===== config.mk =====
export PLATFORM = asap7
export DESIGN_NAME = datapath
export DESIGN_NICKNAME = d
export VERILOG_FILES = /design/src/rtl/datapath.sv
export SDC_FILE = /design/constraint.sdc
export NUM_CORES = 1
export LEC_CHECK = 0
export BUFFER_PORTS_ARGS = -buffer_cell BUFx2_ASAP7_75t_R
export CORE_UTILIZATION = 26
export CORNER = TC
export CTS_CLUSTER_DIAMETER = 8
export DETAILED_ROUTE_END_ITERATION = 10
export PLACE_DENSITY = 0.5
export RECOVER_POWER = 50
export SYNTH_ARGS = -nofsm -noshare
export SYNTH_HDL_FRONTEND = slang
export SYNTH_SLANG_ARGS = --single-unit
export TNS_END_PERCENT = 10

===== constraint.sdc =====
# times in ps, capacitances in fF
create_clock -name CLK -period 797 [get_ports CLK]
set_clock_uncertainty 5 [all_clocks]
set_input_delay 239.1 -clock CLK [delete_from_list [all_inputs] [get_ports CLK]]
set_output_delay 239.1 -clock CLK [all_outputs]
set_load 5 [all_outputs]

===== src/rtl/datapath.sv =====
// datapath: register/ALU/RAM datapath driven by the microcode sequencer's control word.
// Latency: bus and ALU are combinational; every register, flag, PC and RAM update is visible 1 cycle later.
// Backpressure: none; the control word is obeyed every cycle, and HALTED freezes state until RESET.
//
// Ports:
//   CLK, RESET                 clock, synchronous active-high reset
//   HLT, CE, SU, RI            halt, PC count enable, ALU subtract, RAM write-from-bus (active high)
//   AIn..MIn                   active-low register loads (A, B, OUT, IR, PC jump, flags, MAR)
//   AOn..NOn                   active-low bus drivers, priority A > B > I > C > E > R > N
//   IN_DATA                    external input port driven onto the bus by NOn
//   PROG_WE/ADDR/DATA          external RAM loader, active in every state including reset/halt
//   OPCODE, CF, ZF             registered status back to the sequencer
//   OUT_DATA, OUT_STROBE       output register and its one-cycle load pulse
//   HALTED                     sticky halt, cleared only by RESET
//   BUS_ERR                    sticky multiple-driver flag, present only with DATAPATH_BUS_ERR_EN
//   BUS                        resolved bus value (debug)
//
// Optional feature macro: DATAPATH_BUS_ERR_EN adds the BUS_ERR output and its checker.

module datapath (
  input  logic       CLK,
  input  logic       RESET,
  input  logic       HLT,
  input  logic       CE,
  input  logic       SU,
  input  logic       RI,
  input  logic       AIn,
  input  logic       BIn,
  input  logic       OIn,
  input  logic       IIn,
  input  logic       Jn,
  input  logic       FIn,
  input  logic       MIn,
  input  logic       AOn,
  input  logic       BOn,
  input  logic       IOn,
  input  logic       COn,
  input  logic       EOn,
  input  logic       ROn,
  input  logic       NOn,
  input  logic [7:0] IN_DATA,
  input  logic       PROG_WE,
  input  logic [3:0] PROG_ADDR,
  input  logic [7:0] PROG_DATA,
  output logic [3:0] OPCODE,
  output logic       CF,
  output logic       ZF,
  output logic [7:0] OUT_DATA,
  output logic       OUT_STROBE,
  output logic       HALTED,
`ifdef DATAPATH_BUS_ERR_EN
  output logic       BUS_ERR,
`endif
  output logic [7:0] BUS
);

  // Architectural state
  logic [7:0] a_q, a_d;
  logic [7:0] b_q, b_d;
  logic [7:0] ir_q, ir_d;
  logic [7:0] out_q, out_d;
  logic [3:0] mar_q, mar_d;
  logic [3:0] pc_q, pc_d;
  logic       cf_q, cf_d;
  logic       zf_q, zf_d;
  logic       strobe_q, strobe_d;
  logic       halted_q, halted_d;

  // 16x8 program/data RAM; deliberately has no reset so a loaded program survives RESET
  logic [7:0] mem_q [16];

  // Combinational datapath signals
  logic [7:0] bus;
  logic [8:0] alu_sum;
  logic       alu_c;
  logic       alu_z;
  logic       upd_en;
  logic       ri_wr_en;

  // ---------------------------------------------------------------------------
  // Bus resolution: fixed priority, first active-low driver wins
  // ---------------------------------------------------------------------------
  always_comb begin
    bus = 8'h00;
    if (!AOn)      bus = a_q;
    else if (!BOn) bus = b_q;
    else if (!IOn) bus = {4'h0, ir_q[3:0]};
    else if (!COn) bus = {4'h0, pc_q};
    else if (!EOn) bus = alu_sum[7:0];
    else if (!ROn) bus = mem_q[mar_q];
    else if (!NOn) bus = IN_DATA;
  end

  // ---------------------------------------------------------------------------
  // ALU: two's-complement subtract is A + ~B + 1, so the carry out is the
  // "no borrow" flag (set when A >= B on subtract).
  // ---------------------------------------------------------------------------
  always_comb begin
    alu_sum = {1'b0, a_q} + {1'b0, (SU ? ~b_q : b_q)} + {8'h00, SU};
    alu_c   = alu_sum[8];
    alu_z   = (alu_sum[7:0] == 8'h00);
  end

  // Once halted, only the RAM loader and RESET can change anything
  assign upd_en = ~halted_q;

  // ---------------------------------------------------------------------------
  // Next-state logic: every load samples the same-cycle bus, so a register that
  // drives and loads in the same cycle simply reloads its own value.
  // ---------------------------------------------------------------------------
  always_comb begin
    a_d      = a_q;
    b_d      = b_q;
    ir_d     = ir_q;
    out_d    = out_q;
    mar_d    = mar_q;
    pc_d     = pc_q;
    cf_d     = cf_q;
    zf_d     = zf_q;
    strobe_d = 1'b0;
    halted_d = halted_q | HLT;

    if (upd_en) begin
      if (!AIn) a_d   = bus;
      if (!BIn) b_d   = bus;
      if (!IIn) ir_d  = bus;
      if (!MIn) mar_d = bus[3:0];
      if (!OIn) begin
        out_d    = bus;
        strobe_d = 1'b1;
      end
      if (!FIn) begin
        cf_d = alu_c;
        zf_d = alu_z;
      end
      // Jump has priority over the increment; 4-bit add wraps 15 -> 0
      if (!Jn)     pc_d = bus[3:0];
      else if (CE) pc_d = pc_q + 4'd1;
    end
  end

  always_ff @(posedge CLK) begin
    if (RESET) begin
      a_q      <= 8'h00;
      b_q      <= 8'h00;
      ir_q     <= 8'h00;
      out_q    <= 8'h00;
      mar_q    <= 4'h0;
      pc_q     <= 4'h0;
      cf_q     <= 1'b0;
      zf_q     <= 1'b0;
      strobe_q <= 1'b0;
      halted_q <= 1'b0;
    end else begin
      a_q      <= a_d;
      b_q      <= b_d;
      ir_q     <= ir_d;
      out_q    <= out_d;
      mar_q    <= mar_d;
      pc_q     <= pc_d;
      cf_q     <= cf_d;
      zf_q     <= zf_d;
      strobe_q <= strobe_d;
      halted_q <= halted_d;
    end
  end

  // ---------------------------------------------------------------------------
  // RAM writes. The loader write is placed last so it overrides an RI write
  // to the same address in the same cycle; RI is dropped during reset/halt.
  // ---------------------------------------------------------------------------
  assign ri_wr_en = RI & upd_en & ~RESET;

  always_ff @(posedge CLK) begin
    if (ri_wr_en) mem_q[mar_q] <= bus;
    if (PROG_WE)  mem_q[PROG_ADDR] <= PROG_DATA;
  end

`ifdef DATAPATH_BUS_ERR_EN
  // ---------------------------------------------------------------------------
  // Contention checker: flags any cycle with two or more drivers enabled.
  // x & (x-1) clears the lowest set bit, so it is non-zero iff >1 bit is set.
  // ---------------------------------------------------------------------------
  logic [6:0] drv_act;
  logic       multi_drv;
  logic       bus_err_q, bus_err_d;

  always_comb begin
    drv_act   = ~{AOn, BOn, IOn, COn, EOn, ROn, NOn};
    multi_drv = |(drv_act & (drv_act - 7'd1));
    bus_err_d = bus_err_q | multi_drv;
  end

  always_ff @(posedge CLK) begin
    if (RESET) bus_err_q <= 1'b0;
    else       bus_err_q <= bus_err_d;
  end

  assign BUS_ERR = bus_err_q;
`endif

  // Outputs
  assign OPCODE     = ir_q[7:4];
  assign CF         = cf_q;
  assign ZF         = zf_q;
  assign OUT_DATA   = out_q;
  assign OUT_STROBE = strobe_q;
  assign HALTED     = halted_q;
  assign BUS        = bus;

endmodule


-- Word-level counts from Yosys, hierarchy flattened
Memory sizes are Yosys's and may differ from the RTL's. A register that Yosys moved wholly into a read port is not among the register bits.
Cells that the tools add are included.
- add/subtract/negate cells: 3
- bitwise operators: 12
- eq/ne operators: 1
- muxes and demuxes: 17
- reductions and logical operators: 9
- multiply operators: 0
- div/mod/pow operators: 0
- shifts and indexed selects: 0
- order comparisons: 0
- operators by type and width (kind ; number):
    8-bit two-way mux ; 8
    4-bit two-way mux ; 4
    2-bit AND reduction ; 7
    8-bit by 8-bit adder with 9-bit output ; 1
    9-bit by 1-bit adder with 9-bit output ; 1
    8-bit logical NOT ; 1
    1-bit NOT ; 8
    8-bit NOT ; 1
    1-bit two-way mux ; 5
    4-bit by 1-bit adder with 4-bit output (second input constant) ; 1
    1-bit AND ; 2
    2-bit inequality test (second input constant) ; 1
    2-bit OR reduction ; 1
    1-bit bitwise OR ; 1
- latch bits: 0
- register bits after elaboration: 44
- ROM bits: 0
- logic and storage cells: 53
- input port bits: 41
- output and inout port bits: 24
- memories kept: 1
- bits in writable memories: 128
- memories (name ; words ; bits a word ; read ports ; clocked after Yosys merged registers in ; wr ports ; line ; text):
    mem_q ; 16 ; 8 ; 1 ; 1 ; 2 ; 70 ; logic [7:0] mem_q [16];

-- Logic depth before layout (Yosys ltp)
Gate-level depths: netlist of run 1.
- word-level depth: 11
- depth in mapped cells: 13
- depth with buffers taken out: 11

-- Worst setup path before layout of run 1
OpenSTA, ideal clock, no wires.
- kind: input to output
- start: input SU
- end: output BUS[6]
- slack: 7.2 ps
- stages on the path: 11
- buffers on the path: 2
- data arrival time: 545.7 ps
- data required time: 552.9 ps
- path through: BUFx6f -> AO21x1 -> FAx1 -> OR2x2 -> MAJx2 -> OA31x2 -> AO21x1 -> AND2x2 -> OR4x1 -> AND3x1 -> BUFx2
- cells in the longest elaborated chain, start to end: 8
- RTL lines (what ; line ; text):
    from (decl) ; 25 ; input logic SU,
    8-bit two-way mux ; 99 ; alu_sum = {1'b0, a_q} + {1'b0, (SU ? ~b_q : b_q)} + {8'h00, SU};
    8-bit by 8-bit adder with 9-bit output ; 99 ;
    9-bit by 1-bit adder with 9-bit output * ; 99 ;
    8-bit two-way mux * ; 89 ; else if (!EOn) bus = alu_sum[7:0];
    8-bit two-way mux * ; 88 ; else if (!COn) bus = {4'h0, pc_q};
    8-bit two-way mux * ; 87 ; else if (!IOn) bus = {4'h0, ir_q[3:0]};
    8-bit two-way mux * ; 86 ; else if (!BOn) bus = b_q;
    8-bit two-way mux * ; 85 ; if (!AOn) bus = a_q;
    to (decl) ; 54 ; output logic [7:0] BUS
Every way passes the cells marked *; elsewhere a longest branch is shown, timed or not.

-- Final worst setup path of run 1
Ends and elaborated chain as after synthesis.

==> results of run 1 <==
-- placed cells by master, fill, tap and decap left out, drive strengths merged --
cell type  count
OA222        129
NAND3          1
OR2            4
OA22           1
AOI221         1
OR5            6
OAI21         13
DFFHQN       176
AND4           7
XOR2          10
AOI21          1
BUF          107
OR3           58
AO32           1
AOI211         2
FA             1
NAND2         97
INV          212
AO21          61
NOR3           1
OR4            4
NOR2          16
AND5           2
MAJ            3
OA211         79
CKINVDC        9
AO221          5
OAI22          3
AND2          19
OA31           3
XNOR2         11
AO33           2
AND3          56
OA21          30
-- worst min-delay path, cell delays in order (launching register included) --
cell	delay [ps]
DFFHQNx1	48
INVx1	10
OA222x2	29
-- cell families (layout without fill, tap and decap cells) --
family / Yosys count / after routing / synth area share [%]
xor+xnor: 21 / 21 / 2.43
simple gates: 271 / 271 / 17.3
buf+inv: 296 / 328 / 11.2
compound gates: 331 / 331 / 32.0
fa+ha+maj: 4 / 4 / 0.427
flops: 176 / 176 / 36.6
-- metrics by stage --
| stage | cell area (um2) | instances | hold slack (ps) | total power, W |
|---|---|---|---|---|
| 5_1_grt | 156 | 1301 | 70.0 | 0.000995 |
| 4_1_cts | 156 | 1301 | 68.9 | 0.000974 |
| 3_3_place_gp | 145 | 1269 | 68.3 | 0.000630 |
| 2_1_floorplan | 140 | 1099 | 67.4 | 0.000594 |
| 6_report | 156 | 1301 | 68.8 | 0.000972 |
| 3_5_place_dp | 145 | 1269 | 68.8 | 0.000631 |
-- what timing repair did --
item | 4_1_cts | 5_1_grt
setup endpoints to repair | 1 | 3
pin swaps | 5 | 6
gates resized for setup | 2 | 4
-- cell type report --
type / instances / area (um2)
Fill cell: 2407 / 376
Multi-Input combinational cell: 627 / 73.0
Sequential cell: 176 / 51.4
Inverter: 211 / 9.24
Clock buffer: 22 / 7.49
Timing Repair Buffer: 85 / 6.58
Tap cell: 170 / 4.96
Clock inverter: 10 / 3.08
-- layer usage --
| metal | up-vias | track usage [%] |
|---|---|---|
| M7 | - | 0 |
| M6 | 0 | 0 |
| M5 | 0 | 1.79 |
| M4 | 91 | 2.20 |
| M3 | 693 | 15.2 |
| M2 | 6288 | 18.6 |
| M1 | 4035 | - |
-- registers in the layout, indices dropped and copies added (netlist names), named ones only --
| name | cells |
|---|---|
| pc_q | 4 |
| b_q | 8 |
| a_q | 8 |
| mar_q | 4 |
| OUT_STROBE | 1 |
| ZF | 1 |
| mem_q | 128 |
| CF | 1 |
| ir_q | 8 |
| OUT_DATA | 8 |
| HALTED | 1 |
-- report_power, final --
part	leakage, nW	switching (W)	internal (W)
sequential	40.2	0.0000302	0.000352
combinational	73.1	0.000107	0.000135
clock	13.7	0.000133	0.000215
total	127	0.000271	0.000701
-- cells in the mapped netlist (all sizes together) (10+ instances only) --
cell / number
OA21: 30
OAI21: 13
XOR2: 10
OR3: 58
NAND2: 97
DFFHQN: 176
BUF: 85
OA211: 79
AND3: 56
AO21: 61
NOR2: 16
OA222: 129
AND2: 19
INV: 211
XNOR2: 11
-- worst paths after layout --
path,to,cells past startpoint,start,slack [ps]
setup reg to reg,mem_q[9][3],9,flop,241
hold / removal,mem_q[5][0],2,mem_q[5][0],69
hold reg to reg,mem_q[5][0],2,mem_q[5][0],69
setup / recovery,BUS[6],12,SU,10
==> flow_summary.toml, run 1 <==
[cells_and_area]
final_util_pct = 29.3
drive_gt1_share_pct = 36.3
syn2layout_area_growth_pct = 11.2
n_antenna_cell = 0
finalNetCount = 1160

[power]
power.density_nw_per_um2 = 6240
p_leak_nw = 127
ir_drop_v = 0.00214

[yosys]
synth_top_area_cell = "DFFHQNx1"
async_flop_share_pct = 0
synth_nets = 1141
synth_area_per_cell_um2 = 0.127
synth.distinct_cells = 40
syn_inst = 1099
synth_seq_cells = 176
yosys_warnings = 1
synth-main-ff-cell = "DFFHQNx1"
ys_seq_area_share_pct = 36.6
synth_top_area_share_pct = 36.6
syn_area_um2 = 140
synth.area.top_cells = "DFFHQNx1, OA222x2, OA211x2"

[cts]
cts_sinks = 176
ctsHtreeMaxLevel = 4
clockBufferDepth = 2
clkTransAtPathRegs_ps = 15
numCtsBuffers = 17
cts_setup_buffers = 0
insertion_delay_ps = 82
cts_hold_buf = 0
cts_tree = "done"
cts-root-buf = "BUFx8"

[drt]
drt_first_pass_iters = 4
wl_m2_um = 1730
wl_per_cell_um = 3.24
drc = 0
top_layer = "M5"
wirelength_um = 4210
detail-route-antenna-nets = 0
via_count = 11100
wl_m3_um = 2000
vias_per_cell = 8.54
m4_length_um = 386
drt-initial-drc-count = 459

[setup_path]
path_class = "input port to output port"
cp_num_buf_inv = 3
arrival_ps = 542
end_kind = "output port"
critPathLaunchType = "input port"
cp_cell_sequence = "BUFx12f > XOR2x2 > INVx2 > FAx1 > OR2x2 > MAJx2 > OA31x2 > AO21x1 > AND2x2 > OR4x1 > AND3x1 > BUFx3"
critical_path_required_ps = 553
slowest_delay_ps = 37
crit_fanout = 4
crit_family = "simple AND/OR/NAND/NOR gates"
crit_slowest_cell = "OR4x1"

[placed_design]
place_congestion = 0.579
portBuffers = 64
place.detailed.hpwl_um = 2800
pre_cts_ws_ps = -2.49

[sta]
worstMarginPinSlew_ps = 292
tns_ps = 0
layout_setup_ws_ps = 10.5
slew_viol_final = 0
period_needed_ps = 787
maxSlewHeadroom_pct = 8.72
period_share_pct = 98.7
rsz0062_at_grt = "false"
finalHoldViolCount = 0
fmax_mhz = 1270
setup_viol = 0

[status]
status = "completed"

[hold_path]
hold_class = "flop to flop"

[grt]
grt_first_pass_wirelength_um = 5960
grt_pass1_vias = 9378
grt.overflow.total = 0
grt_use_total_pct = 7.77
grt_max_degree = 60

[die]
dieArea_um2 = 636
rows = 85
io_pins = 65
fp.dieW_um = 25.2
start_util_pct = 26.3
fp.dieH_um = 25.2
coreArea_um2 = 532

[flow_run]
cap_violations = 0
No activity file was read; power rests on OpenSTA's default activity.
==> run 2: changes to the inputs <==
--- a/config.mk
+++ b/config.mk
@@ -5,6 +5,7 @@
 export SDC_FILE = /design/constraint.sdc
 export NUM_CORES = 1
 export LEC_CHECK = 0
+export ABC_AREA = 1
 export BUFFER_PORTS_ARGS = -buffer_cell BUFx2_ASAP7_75t_R
 export CORE_UTILIZATION = 26
 export CORNER = TC
==> flow_summary.toml, run 2 <==
[status]
status = "completed"

[setup_path]
crit_fanout = 5
end_kind = "output port"
critical_path_required_ps = 553
critPathLaunchType = "input port"
reg2reg_depth = 13
arrival_ps = 540
path_class = "input port to output port"

[cells_and_area]
largest_register_ffs = 128
final_cell_mix = "DFFHQNx1, OAI21x1, AO21x1"
fillers = 2498
seq_area_um2 = 51.3
syn2layout_area_growth_pct = 8.91
n_antenna_cell = 0
top_register = "mem_q"
finalNetCount = 1201
mostFrequentLayoutCell = "DFFHQNx1"
drive_gt1_share_pct = 28.2
multi_input_area_um2 = 84.9
final_util_pct = 28.8

[cts]
cts-root-buf = "BUFx8"
ctsHtreeMaxLevel = 4
clockBufferDepth = 2
insertion_delay_ps = 81
cts_tree = "done"
numCtsBuffers = 17
cts_hold_buf = 0
clkTransAtPathRegs_ps = 14
cts_sinks = 176

[yosys]
synth_seq_cells = 176
synth.area.top_cells = "DFFHQNx1, OAI21x1, OA22x2"
ys_seq_area_share_pct = 34.8
synth_area_per_cell_um2 = 0.131
synth_top_area_share_pct = 34.8
synth-main-ff-cell = "DFFHQNx1"
yosys-top-cells-count = "DFFHQNx1, OAI21x1, AO21x1"
yosys_warnings = 1
async_flop_share_pct = 0
synth_top_area_cell = "DFFHQNx1"
synth.distinct_cells = 34
synth_nets = 1168
synth_most_common_cell = "DFFHQNx1"
syn_inst = 1126
syn_area_um2 = 148

[grt]
grt_first_pass_wirelength_um = 5980
grt_use_total_pct = 7.44
grt_max_degree = 63
grt.overflow.total = 0
grt_pass1_vias = 9647

[placed_design]
pre_cts_ws_ps = -1.79
portBuffers = 64
place_congestion = 0.549
place.detailed.hpwl_um = 2820

[power]
p_leak_nw = 126
ir_drop_v = 0.00196
power.density_nw_per_um2 = 6140

[drt]
detail-route-antenna-nets = 0
top_layer = "M5"
via_count = 10700
wl_per_cell_um = 3.06
vias_per_cell = 7.97
drc = 0
wirelength_um = 4120
m4_length_um = 283
drt_first_pass_iters = 4
wl_m3_um = 2040
drt-initial-drc-count = 163
wl_m2_um = 1730

[die]
coreArea_um2 = 558
fp.dieW_um = 25.8
fp.dieH_um = 25.8
dieArea_um2 = 667
io_pins = 65
start_util_pct = 26.4
rows = 87

[sta]
fin_worst_hold_slack_ps = 57.1
worstMarginPinSlew_ps = 255
finalHoldViolCount = 0
period_share_pct = 98.4
slew_viol_final = 0
rsz0062_at_grt = "false"
maxSlewHeadroom_pct = 20.3
layout_setup_ws_ps = 12.5
fmax_mhz = 1270
period_needed_ps = 785
setup_viol = 0

[hold_path]
hold_class = "flop to flop"
hold_depth = 1

[flow_run]
cap_violations = 0
-- run 2: cell count changes in the layout (fill, tap and decap cells not counted), sizes merged, moves of 8 or more --
cell,delta
OA21,+8
NOR2,+29
OAI21,+151
AOI21,+103
AO21,+86
AND3,-47
OA222,-129
OR3,-34
OA211,-79
INV,-92
BUF,+10
NAND2,-48
CKINVDC,-9
OA22,+127
-- run 2: cell type report --
class	count	area share, %
multi-input combinational	759	52.8
sequential	176	31.9
timing repair buffer	87	4.23
tap	174	3.16
clock inverter	2	0.109
clock buffer	30	4.54
inverter	118	3.24
-- run 2: through the flow --
step	power (W)	cell area (um2)	TNS, ps	std cells
after floorplan	0.000656	148	0	1126
after global placement	0.000692	153	0	1308
after detailed placement	0.000694	153	-1.79	1308
after CTS	0.000991	161	0	1344
after global routing	0.00102	161	0	1346
final	0.000988	161	0	1346
-- run 2: power by group --
part,leakage (nW),switching [W],total (W),internal [W]
logic,73.9,0.000149,0.000282,0.000133
registers,40.3,0.0000391,0.000405,0.000365
clock network,11.3,0.000112,0.000302,0.000189
total,126,0.000300,0.000988,0.000687
-- run 2: path summary, 6_finish.rpt --
path / slack, ps / startpoint / end
worst min-delay path: 57 / CF / CF
worst min register to register: 57 / CF / CF
worst max register to register: 293 / flop / mem_q[10][2]
worst max-delay path: 12 / SU / BUS[7]
-- run 2: what timing repair did --
action,in CTS,in global routing
gates resized for setup,1,10
setup endpoints to repair,1,3
pin swaps,3,6
setup buffers,3,2
gates cloned,1,0
-- run 2: layer usage --
| metal | vias to the layer above | global-route usage, % |
|---|---|---|
| M1 | 4013 | - |
| M2 | 6133 | 17.6 |
| M3 | 514 | 15.2 |
| M4 | 73 | 1.77 |
| M5 | 0 | 1.45 |
| M6 | 0 | 0 |
| M7 | - | 0 |
-- run 2: critical path, stage by stage --
cell and delay, ps:
BUFx3 20, BUFx6f 23, XNOR2x2 38, NAND2x2 14, NAND2x1 16, BUFx3 22, NOR2x1 17, NAND2x1 11
OA21x2 25, XOR2x2 37, AOI21x1 12, OAI21x1 26, INVx1 12, BUFx3 24
-- run 2: logic make-up after synthesis --
family	Yosys count	synth area share, %
xor gates and xnor gates	19	2.10
and+or+nand+nor	154	9.46
DFF	176	34.8
buffers and inverters	191	7.89
adders and majority gates	2	0.237
AOI/OAI and AO/OA	584	45.5
==> run 3: changes to the inputs <==
==> constraint.sdc (replaced) <==
# times in ps, capacitances in fF
create_clock -name CLK -period 797 [get_ports CLK]
set_clock_uncertainty 5 [all_clocks]
set_input_delay 199.25 -clock CLK [delete_from_list [all_inputs] [get_ports CLK]]
set_output_delay 199.25 -clock CLK [all_outputs]
set_load 5 [all_outputs]
==> flow_summary.toml, run 3 (synthesized netlist as in run 2, its figures left out) <==
[drt]
wirelength_um = 4140
wl_m2_um = 1740
drc = 0
wl_per_cell_um = 3.10
m4_length_um = 286
drt-initial-drc-count = 204
wl_m3_um = 2040
top_layer = "M5"
detail-route-antenna-nets = 0
via_count = 10800
drt_first_pass_iters = 3
vias_per_cell = 8.07

[sta]
fin_worst_hold_slack_ps = 57.5
period_share_pct = 91.2
tns_ps = 0
maxSlewHeadroom_pct = 19.6
setup_viol = 0
finalHoldViolCount = 0
period_needed_ps = 727
fmax_mhz = 1380
slew_viol_final = 0
rsz0062_at_grt = "false"
worstMarginPinSlew_ps = 257

[placed_design]
place.detailed.hpwl_um = 2820
place_congestion = 0.545
portBuffers = 64

[cells_and_area]
fillers = 2477
top_register = "mem_q"
final_cell_mix = "DFFHQNx1, OAI21x1, AO21x1"
largest_register_ffs = 128
seq_area_um2 = 51.3
n_antenna_cell = 0
drive_gt1_share_pct = 27.3
syn2layout_area_growth_pct = 8.83
multi_input_area_um2 = 84.6
mostFrequentLayoutCell = "DFFHQNx1"
finalNetCount = 1191

[cts]
cts_hold_buf = 0
insertion_delay_ps = 83
cts_tree = "done"
ctsHtreeMaxLevel = 4
cts-root-buf = "BUFx8"
cts_resized = 0
clkTransAtPathRegs_ps = 15
clockBufferDepth = 2
numCtsBuffers = 17
cts_setup_buffers = 0
cts_sinks = 176

[hold_path]
hold_class = "flop to flop"
hold_depth = 1

[status]
status = "completed"

[setup_path]
arrival_ps = 523
path_class = "flop to output port"
critPathLaunchType = "flop"
critical_path_required_ps = 593
end_kind = "output port"
crit_fanout = 35
reg2reg_depth = 14

[power]
p_seq_share_pct = 40.8
ir_drop_v = 0.00159
p_leak_nw = 124
swShare_pct = 31.9
switchingPower_w = 0.000316
internal_power_w = 0.000674
power_frac_comb_pct = 28.1
clkPwrFrac_pct = 31.1
power.density_nw_per_um2 = 6160

[die]
fp.dieW_um = 25.8
fp.dieH_um = 25.8
rows = 87
io_pins = 65
start_util_pct = 26.4
coreArea_um2 = 558
dieArea_um2 = 667

[grt]
grt_pass1_vias = 9607
grt_use_total_pct = 7.46
grt_first_pass_wirelength_um = 5970
grt.overflow.total = 0
grt_max_degree = 67

[flow_run]
cap_violations = 0
run 3: cell types whose count changed in the layout (fill, tap and decap cells not counted), moves of 2 or more:
| cell | delta |
|---|---|
| INVx5 | +3 |
| INVx6 | +2 |
| BUFx3 | -8 |
| BUFx4f | -3 |
| BUFx6f | -3 |
| CKINVDCx6p67 | +2 |
| BUFx2 | -5 |
| CKINVDCx5p33 | +3 |
run 3: worst paths after layout:
path | startpoint | endpoint | slack [ps]
worst max register to register | flop | mem_q[10][3] | 227
worst min register to register | CF | CF | 57
worst max-delay path | flop | BUS[4] | 70
worst min-delay path | CF | CF | 57
run 3: final cells by class:
type	count	area share, %
sequential	176	32.0
multi-input combinational	759	52.7
clock buffer	20	3.92
tap	174	3.16
timing repair buffer	77	3.57
inverter	118	3.23
clock inverter	12	1.48
run 3: stage by stage:
step	util [%]	worst slack (ps)	area, um2	instances	total power (W)
2_1_floorplan	-	86.6	148	1126	0.000656
3_3_place_gp	27.3	65.9	152	1304	0.000690
3_5_place_dp	27.3	62.5	152	1304	0.000692
4_1_cts	28.8	62.2	161	1336	0.000995
5_1_grt	28.8	45.4	161	1336	0.00102
6_report	28.8	70.2	161	1336	0.000990
run 3: power by group through the flow:
stage / sequential (W) / combinational (W) / clock (W)
global route: 0.000407 / 0.000292 / 0.000319
global placement: 0.000412 / 0.000279 / 0
detailed placement: 0.000412 / 0.000280 / 0
floorplan: 0.000408 / 0.000248 / 0
finish: 0.000404 / 0.000278 / 0.000308
CTS: 0.000404 / 0.000280 / 0.000310
run 3: metal layers:
layer / vias to the layer above / track usage, %
M1: 3993 / -
M2: 6182 / 17.8
M3: 521 / 15.1
M4: 79 / 1.96
M5: 0 / 1.33
M6: 0 / 0
M7: - / 0
run 3: critical path: stages, from the launching register on:
cell and delay (ps):
DFFHQNx2 65, INVx2 69, BUFx2 73, AO21x1 29
AOI21x1 10, OA21x2 28, OA21x2 26, OA21x2 27
NOR2x1 19, OAI21x1 13, NAND2x1 19, INVx1 11
BUFx2 28
